===== src/rtl/coin_bank.sv =====
// Per-level coin manager: scans coins against the player box once per frame,
// tracks collected/checkpoint flags and drives the coin pixel mask and counts.
module coin_bank #(
   parameter int unsigned NUM_COINS = 4,
   parameter int unsigned COIN_SIZE = 3
) (
   input  logic       Clk,
   input  logic       Reset_n,
   input  logic       frame_clk,
   input  logic [1:0] Level,
   input  logic       Player_Death,
   input  logic       Checkpoint,
   input  logic [9:0] PlayerX,
   input  logic [9:0] PlayerY,
   input  logic [9:0] PlayerS,
   input  logic [9:0] DrawX,
   input  logic [9:0] DrawY,
   output logic       Coin_On,
   output logic [3:0] CoinCount,
   output logic [3:0] CoinsTotal,
   output logic       AllCollected,
   output logic       Collect_Pulse
);

   localparam int unsigned PIX_W = 10;
   localparam int unsigned DIF_W = 11;
   localparam int unsigned CNT_W = 4;
   localparam int unsigned IDX_W = $clog2(NUM_COINS);

   typedef enum logic {IDLE, SCAN} state_e;

   state_e                 state_q, state_d;
   logic [IDX_W-1:0]       idx_q, idx_d;
   logic [NUM_COINS-1:0]   collected_q, collected_d;
   logic [NUM_COINS-1:0]   saved_q, saved_d;
   logic                   frame_q;
   logic [1:0]             level_q;
   logic                   pulse_q, pulse_d;

   logic [PIX_W-1:0]       coin_x [NUM_COINS];
   logic [PIX_W-1:0]       coin_y [NUM_COINS];
   logic [NUM_COINS-1:0]   coin_en;
   logic [DIF_W-1:0]       hit_lim;
   logic                   hit;
   logic                   frame_rise;

   function automatic logic [DIF_W-1:0] abs_diff(input logic [PIX_W-1:0] a,
                                                  input logic [PIX_W-1:0] b);
      return (a >= b) ? DIF_W'(a - b) : DIF_W'(b - a);
   endfunction

   // Coin placement table; slots past the level's count stay disabled
   always_comb begin
      for (int i = 0; i < int'(NUM_COINS); i++) begin
         coin_x[i] = '0;
         coin_y[i] = '0;
      end
      coin_en = '0;
      case (Level)
         2'd1: begin
            coin_x[0] = 10'd320; coin_y[0] = 10'd240; coin_en[0] = 1'b1;
         end
         2'd2: begin
            coin_x[0] = 10'd320; coin_y[0] = 10'd240; coin_en[0] = 1'b1;
            coin_x[1] = 10'd200; coin_y[1] = 10'd240; coin_en[1] = 1'b1;
         end
         2'd3: begin
            coin_x[0] = 10'd290; coin_y[0] = 10'd190; coin_en[0] = 1'b1;
            coin_x[1] = 10'd350; coin_y[1] = 10'd190; coin_en[1] = 1'b1;
            coin_x[2] = 10'd290; coin_y[2] = 10'd290; coin_en[2] = 1'b1;
            coin_x[3] = 10'd350; coin_y[3] = 10'd290; coin_en[3] = 1'b1;
         end
         default: ;
      endcase
   end

   assign frame_rise = frame_clk & ~frame_q;
   assign hit_lim    = DIF_W'(PlayerS) + DIF_W'(COIN_SIZE);
   assign hit        = (abs_diff(PlayerX, coin_x[idx_q]) < hit_lim) &&
                       (abs_diff(PlayerY, coin_y[idx_q]) < hit_lim);

   always_ff @(posedge Clk or negedge Reset_n) begin
      if (!Reset_n) begin
         state_q     <= IDLE;
         idx_q       <= '0;
         collected_q <= '0;
         saved_q     <= '0;
         frame_q     <= 1'b0;
         level_q     <= '0;
         pulse_q     <= 1'b0;
      end else begin
         state_q     <= state_d;
         idx_q       <= idx_d;
         collected_q <= collected_d;
         saved_q     <= saved_d;
         frame_q     <= frame_clk;
         level_q     <= Level;
         pulse_q     <= pulse_d;
      end
   end

   // Level change beats death beats checkpoint beats the scan step
   always_comb begin
      state_d     = state_q;
      idx_d       = idx_q;
      collected_d = collected_q;
      saved_d     = saved_q;
      pulse_d     = 1'b0;
      if (Level != level_q) begin
         collected_d = '0;
         saved_d     = '0;
         state_d     = IDLE;
         idx_d       = '0;
      end else if (Player_Death) begin
         collected_d = saved_q;
         state_d     = IDLE;
         idx_d       = '0;
      end else begin
         if (Checkpoint) saved_d = collected_q;
         case (state_q)
            IDLE: begin
               if (frame_rise) begin
                  state_d = SCAN;
                  idx_d   = '0;
               end
            end
            SCAN: begin
               if (coin_en[idx_q] && !collected_q[idx_q] && hit) begin
                  collected_d[idx_q] = 1'b1;
                  pulse_d            = 1'b1;
               end
               if (idx_q == IDX_W'(NUM_COINS - 1)) begin
                  state_d = IDLE;
                  idx_d   = '0;
               end else begin
                  idx_d = idx_q + 1'b1;
               end
            end
            default: state_d = IDLE;
         endcase
      end
   end

   always_comb begin
      Coin_On    = 1'b0;
      CoinCount  = '0;
      CoinsTotal = '0;
      for (int i = 0; i < int'(NUM_COINS); i++) begin
         if (coin_en[i] && !collected_q[i] &&
             abs_diff(DrawX, coin_x[i]) <= DIF_W'(COIN_SIZE) &&
             abs_diff(DrawY, coin_y[i]) <= DIF_W'(COIN_SIZE))
            Coin_On = 1'b1;
         CoinCount  = CoinCount + CNT_W'(collected_q[i] & coin_en[i]);
         CoinsTotal = CoinsTotal + CNT_W'(coin_en[i]);
      end
   end

   assign AllCollected  = (CoinsTotal != '0) && (CoinCount == CoinsTotal);
   assign Collect_Pulse = pulse_q;

endmodule

===== config.mk =====
export PLATFORM = ihp-sg13g2
export DESIGN_NAME = coin_bank
export DESIGN_NICKNAME = d
export VERILOG_FILES = /design/src/rtl/coin_bank.sv
export SDC_FILE = /design/constraint.sdc
export NUM_CORES = 1
export LEC_CHECK = 0
export BUFFER_PORTS_ARGS = -buffer_cell sg13g2_buf_2
export CORE_MARGIN = 20
export CORE_UTILIZATION = 45
export DETAILED_ROUTE_END_ITERATION = 8
export HOLD_SLACK_MARGIN = 0.06
export PLACE_DENSITY_LB_ADDON = 0.1
export SLEW_MARGIN = 20
export SYNTH_ARGS = -nofsm -noshare
export SYNTH_HDL_FRONTEND = slang
export SYNTH_SLANG_ARGS = --single-unit

===== constraint.sdc =====
create_clock -name Clk -period 3 [get_ports Clk]
set_input_delay 0.6 -clock Clk [delete_from_list [all_inputs] [get_ports Clk]]
set_output_delay 0.6 -clock Clk [all_outputs]
set_load 0.01 [all_outputs]

==> summary.md, run 1 <==
| Metric | Value |
|---|---|
| Outcome | complete, no violations |
| DR vias | 7722 |
| Tap cells | 0 |
| FF-to-FF path depth | 16 |
| CTS Buffer Depth | 2 |
| # setup viols final | 0 |
| Seq/Total Area, Yosys | 6.718% |
| Post-Syn Area per Cell | 10.34 um2 |
| Final Hold Violating Endpoints | 0 |
| Max-fanout violation count | 0 |
| Port Buffer Count | 65 |
| DR WL/cell | 23.68 um |
| Pre-CTS setup slack | 13.95 ps |
| First-pass GRT wire length | 45.30 mm |
| Final worst slack | 53.29 ps |
| Final Core Density | 51.26% |
| Ys flop type | dfrbpq_1 |
| Detail Route Antenna Nets | 0 |
| Final Max Tran Viols | 0 |
| Slew margin rel. | 85.83% |
| Unrepaired setup endpoints after global routing | yes |
| Share of the synthesized area in the top cell type | 10.70% |
| Fin crit share | 98.22% |
| Hold path depth | 2 |
| Die H | 195.9 um |
| VDD IR-drop max | 2.097 mV |
| Via density | 6.495 |
| Number of distinct library cells after synthesis | 41 |
| Fmax achieved | 339.4 MHz |
| Clock skew | 1.586 ps |
| Number of max-cap violations | 0 |
| Root buffer cell | buf_8 |
| Min Hold Slack | 377.4 ps |
| Chip width | 195.9 um |
| TritonCTS sink count | 15 |
| Worst Hold Class | reg2reg |
| CP Launch Type | input port |
| WL final | 28.15 mm |
| Synth Cell Area | 10940 um2 |
| Synth-to-Final Area Change | 10.18% |
| Cell accounting for the most synthesized area | o21ai_1 |
| Clock transition at path regs | 20 ps |
| Clk Latency, worst-skew pair | 140 ps |
| Vias in the first global route | 7492 |
| DRT Pass-1 Iters | 5 |
| I/O pins | 68 |
| Metal4 wire len | 954 um |
| Most numerous cell in the Yosys netlist | o21ai_1 |
| Commonest cells post-synth | o21ai_1, nand2_1, nor2_1, buf_1, a21oi_1 |
| Wire length on Metal2 | 14.02 mm |
| CTS buffer count | 5 |
| Worst Max-Slew Pin Slew | 355.4 ps |
| Ratio of cells with drive above 1 in the final layout | 9.840% |
| H-Tree Level Count | 2 |
| CP required | 2400 ps |
| Iter 0 DRT Violations | 521 |
| Drt drc | 0 |
| Diode count | 0 |
| P per Cell Area | 85.77 nW/um2 |
| Largest net degree at the start of global routing | 9 |
| Site row count | 40 |
| Initial Util | 46.52% |
| Maximum fanout along the worst path | 4 |
| Metal3 WL | 13.16 mm |
| Placer congestion estimate | 0.4990 |
| P_leak | 743.6 nW |
| Fill count | 1551 |
| Synth top area cells | o21ai_1, a21oi_1, nand2_1 |
| CTS tree | built |
| All-Layer GR Usage | 9.517% |
| CP Class | in2out |
| Register bit total from synthesis | 15 |
| Fin nets | 1247 |
| Yosys warning count | 1 |
| Initial antenna violation count | 0 |
| Crit path arrival time | 2350 ps |
| Crit path time final | 2947 ps |
| Gr ovfl total | 0 |
| CP endpoint kind | primary output |
| Die area | 38380 um2 |
| Mapped Cells | 1058 |
| Core ar. | 23510 um2 |
| DP HPWL | 23.54 mm |
==> worst max-delay path, cell delays in order <==
cell and delay [ps]:
buf_16 60, or2_1 130, nand2_2 50, nand4_1 150, and2_2 130, o21ai_1 100, o21ai_1 80, or3_1 200
buf_1 90, buf_1 100, nor2b_1 60, a221oi_1 50, xor2_1 150, and3_1 110, o21ai_1 100, nand3_1 90
buf_2 100
==> worst paths after layout <==
path | from | to | slack, ps
setup / recovery | DrawX[4] | Coin_On | 50
hold / removal | state_q$_DFF_PN0_ | idx_q[0]$_DFFE_PN0P_ | 380
setup reg to reg | idx_q[0]$_DFFE_PN0P_ | collected_q[2]$_DFFE_PN0P_ | 380
hold reg to reg | state_q$_DFF_PN0_ | idx_q[0]$_DFFE_PN0P_ | 380
max in group asynchronous | Reset_n | level_q[0]$_DFF_PN0_ | 1990
min in group asynchronous | Reset_n | state_q$_DFF_PN0_ | 720
==> cells in the final DEF, fill, tap and decap left out, drive strengths merged, types with 34 or more instances in the layout <==
cell,n
inv,41
nand2,104
nor3,58
and2,34
xnor2,47
a21oi,85
o21ai,129
nor2,87
nand4,35
buf,250
nand3,55
==> state kept, by name (all words and copies together), names as in the netlist <==
signal and cells:
idx_q 2, Collect_Pulse 1, saved_q 4, frame_q 1, collected_q 4, state_q 1
level_q 2
==> metal layers <==
layer	track usage [%]	vias to the layer above	share of wire (%)
Metal1	-	4006	-
Metal2	22.82	3521	50
Metal4	0	2	3.4
Metal3	15.99	193	47
Metal5	0	-	0.043
==> area by class of cell <==
class	instances	area, um2	share of cell area [%]
clock buffer	5	117.9	0.9785
clock inverter	1	5.443	0.04516
inverter	40	225.0	1.867
multi-input combinational	881	8885	73.72
sequential	15	734.8	6.097
tie	2	14.52	0.1204
timing repair buffer	245	2070	17.18
==> cell families (layout without fill, tap and decap cells) <==
logic type	count (synthesis)	in the layout	synth area share, %
and+or+nand+nor	500	500	41.30
xor gates and xnor gates	61	61	8.095
other	1	2	0.06635
buffers and inverters	161	291	12.28
muxes	23	23	4.180
DFF	15	15	6.718
AOI/OAI and AO/OA	297	297	27.36
==> where the power goes <==
part | switching [mW] | internal [mW]
clock network | 0.0555 | 0.123
logic | 0.344 | 0.237
registers | 0.000944 | 0.272
==> metrics by stage <==
stage	power (mW)	std cells	setup TNS (ps)	instance area [um2]
2_1_floorplan	0.6917	1059	0	10950
3_3_place_gp	0.8314	1166	0	11660
3_5_place_dp	0.8330	1166	0	11660
4_1_cts	1.015	1172	0	11790
5_1_grt	1.105	1189	-119.2	12050
6_report	1.034	1189	0	12050
==> timing repair <==
action / 4_1_cts / 5_1_grt
setup buffers: 0 / 17
resized for setup: 0 / 22
hold buffers: 0 / 0
endpoints found under the setup margin: 0 / 5
Note: power is estimated with default switching activity, not from simulation.
==> run 2, diff against run 1 <==
==> constraint.sdc (replaced) <==
create_clock -name Clk -period 2.9 [get_ports Clk]
set_input_delay 0.58 -clock Clk [delete_from_list [all_inputs] [get_ports Clk]]
set_output_delay 0.58 -clock Clk [all_outputs]
set_load 0.01 [all_outputs]
==> summary.md, run 2 (synthesis results as in run 1) <==
| Metric | Value |
|---|---|
| TritonCTS sink count | 15 (unchanged) |
| CP bufs+invs | 3 (-1) |
| Core ar. | 23510 um2 (unchanged) |
| Vias in the first global route | 7928 (+5.8%) |
| Die H | 195.9 um (unchanged) |
| Fmax achieved | 340.1 MHz |
| Iter 0 DRT Violations | 547 (+5.0%) |
| Port Buffer Count | 65 (unchanged) |
| Clock transition at path regs | 20 ps (about the same) |
| Clock skew | 1.491 ps (-0.09494 ps) |
| Synth-to-Final Area Change | 16.02% |
| First-pass GRT wire length | 47.40 mm (+4.6%) |
| Ratio of cells with drive above 1 in the final layout | 11.21% (+1.4 points) |
| CP endpoint kind | primary output |
| Violated checks | negative setup slack |
| Most common cell after layout, fill and taps aside | buf_1 |
| Worst flop-to-flop path endpoint | collected_q[2]$_DFFE_PN0P_ |
| All-Layer GR Usage | 9.970% (+0.45 points) |
| FF-to-FF Start | idx_q[0]$_DFFE_PN0P_ |
| Diode count | 0 (unchanged) |
| Chip width | 195.9 um (unchanged) |
| Worst Hold Class | reg2reg |
| Cell mode on critical path | o21ai_1 |
| Hold EP | idx_q[0]$_DFFE_PN0P_ |
| P per Cell Area | 88.06 nW/um2 (+2.7%) |
| Pre-CTS setup slack | -31.84 ps (-45.80 ps) |
| Final Core Density | 53.97% (+2.7 points) |
| Final Hold Violating Endpoints | 0 (unchanged) |
| Number of max-cap violations | 0 (unchanged) |
| Largest net degree at the start of global routing | 9 (unchanged) |
| Fin nets | 1307 (+4.8%) |
| Gr ovfl total | 0 (unchanged) |
| Max-fanout violation count | 0 (unchanged) |
| Fin crit share | 101.4% |
| Worst path top cell family by delay | simple AND/OR/NAND/NOR gates |
| DR WL/cell | 23.76 um (+0.36%) |
| Tap cells | 0 (unchanged) |
| Slew margin rel. | 86.63% (+0.80 points) |
| CTS buffer count | 5 (unchanged) |
| CTS tree | built |
| CP Launch Type | input port |
| Site row count | 40 (unchanged) |
| Placer congestion estimate | 0.5146 (+3.1%) |
| FF-to-FF path depth | 17 (+1) |
| Initial Util | 46.52% (unchanged) |
| DP HPWL | 23.86 mm (+1.4%) |
| VDD IR-drop max | 3.859 mV (+84%) |
| Hold path start | state_q$_DFF_PN0_ |
| CP Class | in2out |
| Final worst slack | -40.49 ps (-93.79 ps) |
| CTS Buffer Depth | 2 (unchanged) |
| # setup viols final | 1 (+1) |
| H-Tree Level Count | 2 (unchanged) |
| WL final | 29.68 mm (+5.4%) |
| Top flop regs | collected_q: 4 flops, saved_q: 4 flops |
| Unrepaired setup endpoints after global routing | yes |
| Fill count | 1511 (-2.6%) |
| Via density | 6.479 (-0.24%) |
| Most frequent cells in the layout | buf_1, o21ai_1, nand2_1, nor2_1 |
| Detail Route Antenna Nets | 0 (unchanged) |
| DR vias | 8092 (+4.8%) |
| P_leak | 713.1 nW (-4.1%) |
| Die area | 38380 um2 (unchanged) |
| Final Max Tran Viols | 0 (unchanged) |
| Worst Max-Slew Pin Slew | 335.3 ps (-20.07 ps) |
| Maximum fanout along the worst path | 5 (+1) |
| I/O pins | 68 (unchanged) |
| Multi-input combinational cell area | 8952 um2 (+0.76%) |
| Root buffer cell | buf_8 |
| CP required | 2320 ps (-80 ps) |
| Reg2Reg Setup Slack | 290 ps (-90 ps) |
| Crit-path slowest cell | or3_1 |
| Pwr Total | 1.118 mW (+8.1%) |
| Hold path depth | 2 (unchanged) |
| DRT Pass-1 Iters | 5 (unchanged) |
| Clk Latency, worst-skew pair | 140 ps (about the same) |
| Outcome | finished, violations left |
| Crit path time final | 2940 ps |
| Register area | 734.8 um2 (unchanged) |
| Crit path arrival time | 2360 ps (about the same) |
| Initial antenna violation count | 0 (unchanged) |
| Critical Path, Cell by Cell | buf_16 > or2_1 > nand2_2 > nand4_1 > and2_2 > o21ai_1 > o21ai_1 > or3_1 > buf_1 > o21ai_1 > xnor2_1 > xnor2_1 > and3_1 > o21ai_1 > nand3_1 > buf_2 |
| Slowest stage delay, CP | 180 ps (-20 ps) |
| Drt drc | 0 (unchanged) |
[run 2: cell types whose count changed in the layout (fill, tap and decap cells not counted), sizes merged]
cell / delta
buf: +60
[run 2: repair_timing]
| action | 4_1_cts | 5_1_grt |
|---|---|---|
| setup endpoints to repair | 1 | 6 |
| pin swaps | 11 | 35 |
| setup buffers | 33 | 22 |
| hold buffers | 0 | 0 |
| gates resized for setup | 18 | 30 |
[run 2: worst max path at each step]
stage / slack [ps] / depth (start not counted) / endpoint / start
2_1_floorplan: 40 / 16 / Coin_On / Level[1]
3_3_place_gp: -10 / 15 / Coin_On / Level[1]
3_5_place_dp: -30 / 15 / Coin_On / Level[1]
4_1_cts: 3 / 15 / Coin_On / DrawX[2]
5_1_grt: -180 / 16 / Coin_On / DrawX[3]
6_report: -40 / 16 / Coin_On / DrawX[3]
[run 2: final cells by class]
type / count / share of cell area [%]
Timing Repair Buffer: 305 / 20.79
Multi-Input combinational cell: 881 / 70.54
Clock buffer: 5 / 0.9292
Inverter: 40 / 1.801
Sequential cell: 15 / 5.790
Clock inverter: 1 / 0.04289
Tie cell: 2 / 0.1144
[run 2: worst register-to-register path, stage delays in order (launching register included)]
cell      delay, ps
dfrbpq_1        250
buf_1           190
nor2_2           90
o21ai_1         170
buf_1           120
nand4_1         150
and3_1          170
nor3_2          170
buf_2           180
nor3_1           60
o21ai_1         120
a21o_1          130
nand4_1         130
a221oi_1        170
or4_1           130
nand3_1          70
buf_4           110
o21ai_1          80
[run 2: report_power, final]
group          internal (mW)  total [mW]  switching [mW]
Combinational          0.272       0.646           0.374
Clock                  0.128       0.189          0.0607
Sequential             0.282       0.283        0.000986
[run 2: layer usage]
| metal | wire length, um | global-route usage (%) | up-vias |
|---|---|---|---|
| Metal1 | - | - | 4122 |
| Metal3 | 13640 | 16.48 | 251 |
| Metal2 | 14770 | 23.99 | 3717 |
| Metal4 | 1248 | 0.2646 | 2 |
| Metal5 | 17 | 0 | - |
[run 2: per-stage QoR]
| stage | setup TNS [ps] | hold slack, ps | cells | cell area (um2) |
|---|---|---|---|---|
| final | -40.49 | 364.7 | 1249 | 12690 |
| after global routing | -247.9 | 399.6 | 1249 | 12690 |
| after CTS | 0 | 371.3 | 1232 | 12390 |
| after detailed placement | -31.84 | 366.3 | 1193 | 11920 |
| after global placement | -14.92 | 356.7 | 1193 | 11920 |
| after floorplan | 0 | 366.4 | 1059 | 10950 |
==> run 3, diff against run 2 <==
--- a/config.mk
+++ b/config.mk
@@ -5,12 +5,13 @@
 export SDC_FILE = /design/constraint.sdc
 export NUM_CORES = 1
 export LEC_CHECK = 0
-export BUFFER_PORTS_ARGS = -buffer_cell sg13g2_buf_2
+export BUFFER_PORTS_ARGS = -buffer_cell sg13g2_buf_4
 export CORE_MARGIN = 20
 export CORE_UTILIZATION = 45
 export DETAILED_ROUTE_END_ITERATION = 8
 export HOLD_SLACK_MARGIN = 0.06
 export PLACE_DENSITY_LB_ADDON = 0.1
+export SETUP_SLACK_MARGIN = 0.05
 export SLEW_MARGIN = 20
 export SYNTH_ARGS = -nofsm -noshare
 export SYNTH_HDL_FRONTEND = slang
==> summary.md, run 3 (synthesis results as in run 1) <==
| Metric | Value |
|---|---|
| Outcome | complete, no violations |
| Slew margin rel. | 86.18% (-0.44 points) |
| Initial antenna violation count | 0 (unchanged) |
| Max-fanout violation count | 0 (unchanged) |
| Most frequent cells in the layout | buf_1, o21ai_1, nand2_1, nor2_1, a21oi_1 |
| Pwr Total | 1.110 mW (-0.70%) |
| Clk pwr share | 16.6% (-0.3 points) |
| Fin nets | 1288 (-1.5%) |
| Iter 0 DRT Violations | 599 (+9.5%) |
| DR WL/cell | 23.46 um (-1.3%) |
| Placer congestion estimate | 0.5092 (-1.0%) |
| Clk Latency, worst-skew pair | 140 ps (about the same) |
| Chip width | 195.9 um (unchanged) |
| Port Buffer Count | 65 (unchanged) |
| Gr ovfl total | 0 (unchanged) |
| # setup viols final | 0 (-1) |
| Sw power | 0.4209 mW (-3.4%) |
| Sequential Power Share | 25.5% (+0.2 points) |
| TritonCTS sink count | 15 (unchanged) |
| Fin crit share | 98.66% (-2.7 points) |
| Drt drc | 0 (unchanged) |
| Int Pwr | 0.6882 mW (+1.0%) |
| Crit path arrival time | 2280 ps (-80 ps) |
| H-Tree Level Count | 2 (unchanged) |
| Die H | 195.9 um (unchanged) |
| Post-route insts no fill | 1230 (-1.5%) |
| Via density | 6.485 (+0.10%) |
| Final worst slack | 38.98 ps (+79.47 ps) |
| Maximum fanout along the worst path | 8 (+3) |
| DRT Pass-1 Iters | 5 (unchanged) |
| Placed instance area | 12270 um2 (+2.9%) |
| CP required | 2320 ps (about the same) |
| Final Core Density | 54.58% (+0.61 points) |
| Initial Util | 46.52% (unchanged) |
| Largest net degree at the start of global routing | 9 (unchanged) |
| Core ar. | 23510 um2 (unchanged) |
| Clock skew | 1.134 ps (-0.3568 ps) |
| Pre-CTS setup slack | -6.230 ps (+25.61 ps) |
| Most common cell after layout, fill and taps aside | buf_1 |
| Synth-to-Final Area Change | 17.33% |
| CP Class | in2out |
| Crit path time final | 2861 ps (-79.47 ps) |
| FF-to-FF path depth | 16 (-1) |
| Top flop regs | collected_q: 4 flops, saved_q: 4 flops |
| WL final | 28.86 mm (-2.8%) |
| Number of max-cap violations | 0 (unchanged) |
| CTS tree | built |
| Worst Max-Slew Pin Slew | 346.5 ps (+11.14 ps) |
| Fmax achieved | 349.5 MHz (+2.8%) |
| CTS Buffer Depth | 2 (unchanged) |
| DP HPWL | 23.59 mm (-1.1%) |
| Combinational fraction of design power | 57.9% (about the same) |
| Min Hold Slack | 364.3 ps (-0.3230 ps) |
| Fin area | 12840 um2 (+1.1%) |
| I/O pins | 68 (unchanged) |
| Ratio of cells with drive above 1 in the final layout | 11.30% (+0.092 points) |
| CTS buffer count | 5 (unchanged) |
| Clock transition at path regs | 20 ps (about the same) |
| VDD IR-drop max | 1.256 mV (-67%) |
| Vias in the first global route | 7614 (-4.0%) |
| Final Hold Violating Endpoints | 0 (unchanged) |
| Root buffer cell | buf_8 |
| CP Launch Type | input port |
| Detail Route Antenna Nets | 0 (unchanged) |
| All-Layer GR Usage | 9.633% (-0.34 points) |
| Diode count | 0 (unchanged) |
| Setup TNS | 0 ps (+40.49 ps) |
| Worst Hold Class | reg2reg |
| Post-CTS Hold Fix Bufs | 0 (unchanged) |
| CP endpoint kind | primary output |
| DR vias | 7977 (-1.4%) |
| Site row count | 40 (unchanged) |
| Final Max Tran Viols | 0 (unchanged) |
| P per Cell Area | 86.47 nW/um2 (-1.8%) |
| Hold path depth | 2 (unchanged) |
| P_leak | 713.1 nW (about the same) |
| Sw Share | 37.93% (-1.1 points) |
| Die area | 38380 um2 (unchanged) |
| Tap cells | 0 (unchanged) |
| Post-Place Cells | 1193 (unchanged) |
| Unrepaired setup endpoints after global routing | yes |
| First-pass GRT wire length | 45.94 mm (-3.1%) |
-- run 3: cell count changes in the layout (fill, tap and decap cells not counted), moves of 3 or more --
cell | before | now
buf_2 | 79 | 27
buf_4 | 8 | 65
nand2_1 | 96 | 99
nand2_2 | 8 | 5
buf_1 | 207 | 184
-- run 3: cell type report --
| class | instances | area (um2) |
|---|---|---|
| fillers | 1498 | 10680 |
| multi-input cells | 881 | 8930 |
| repair buffers | 286 | 2803 |
| flip-flops and latches | 15 | 734.8 |
| inverters | 40 | 228.6 |
| clock buffers | 5 | 117.9 |
| tie cells | 2 | 14.52 |
| clock inverters | 1 | 5.443 |
-- run 3: timing repair --
item / in CTS / in global routing
gates resized for setup: 11 / 20
pin swaps: 10 / 33
setup endpoints to repair: 1 / 6
setup buffers: 2 / 29
-- run 3: layer usage --
layer | up-vias | track usage [%] | wire length [um]
Metal1 | 4089 | - | -
Metal2 | 3653 | 23.30 | 14370
Metal3 | 233 | 15.93 | 13330
Metal4 | 2 | 0.1266 | 1149
Metal5 | - | 0 | 4
-- run 3: worst max-delay path: stages --
cell and delay, ps:
buf_4 80, nand2_2 70, buf_2 150, buf_2 170, buf_2 140, nor2_1 100
a221oi_1 90, a21oi_1 200, nand3_1 110, o21ai_1 60, a22oi_1 90, nor4_1 120
nand4_1 130, nand3_1 80, buf_4 100
-- run 3: power groups by stage --
| stage | Combinational [mW] | Clock (mW) | Sequential (mW) |
|---|---|---|---|
| 6_report | 0.642 | 0.185 | 0.283 |
| 5_1_grt | 0.707 | 0.195 | 0.283 |
| 4_1_cts | 0.613 | 0.186 | 0.283 |
| 3_5_place_dp | 0.605 | 0 | 0.285 |
| 2_1_floorplan | 0.432 | 0 | 0.284 |
| 3_3_place_gp | 0.604 | 0 | 0.285 |
-- run 3: final timing paths --
path	start	to	slack (ps)
setup / recovery	Level[0]	Coin_On	40
min in group asynchronous	Reset_n	saved_q[0]$_DFFE_PN0P_	660
max in group asynchronous	Reset_n	idx_q[1]$_DFFE_PN0P_	1960
hold / removal	state_q$_DFF_PN0_	idx_q[0]$_DFFE_PN0P_	360
hold reg to reg	state_q$_DFF_PN0_	idx_q[0]$_DFFE_PN0P_	360
setup reg to reg	idx_q[1]$_DFFE_PN0P_	collected_q[2]$_DFFE_PN0P_	350
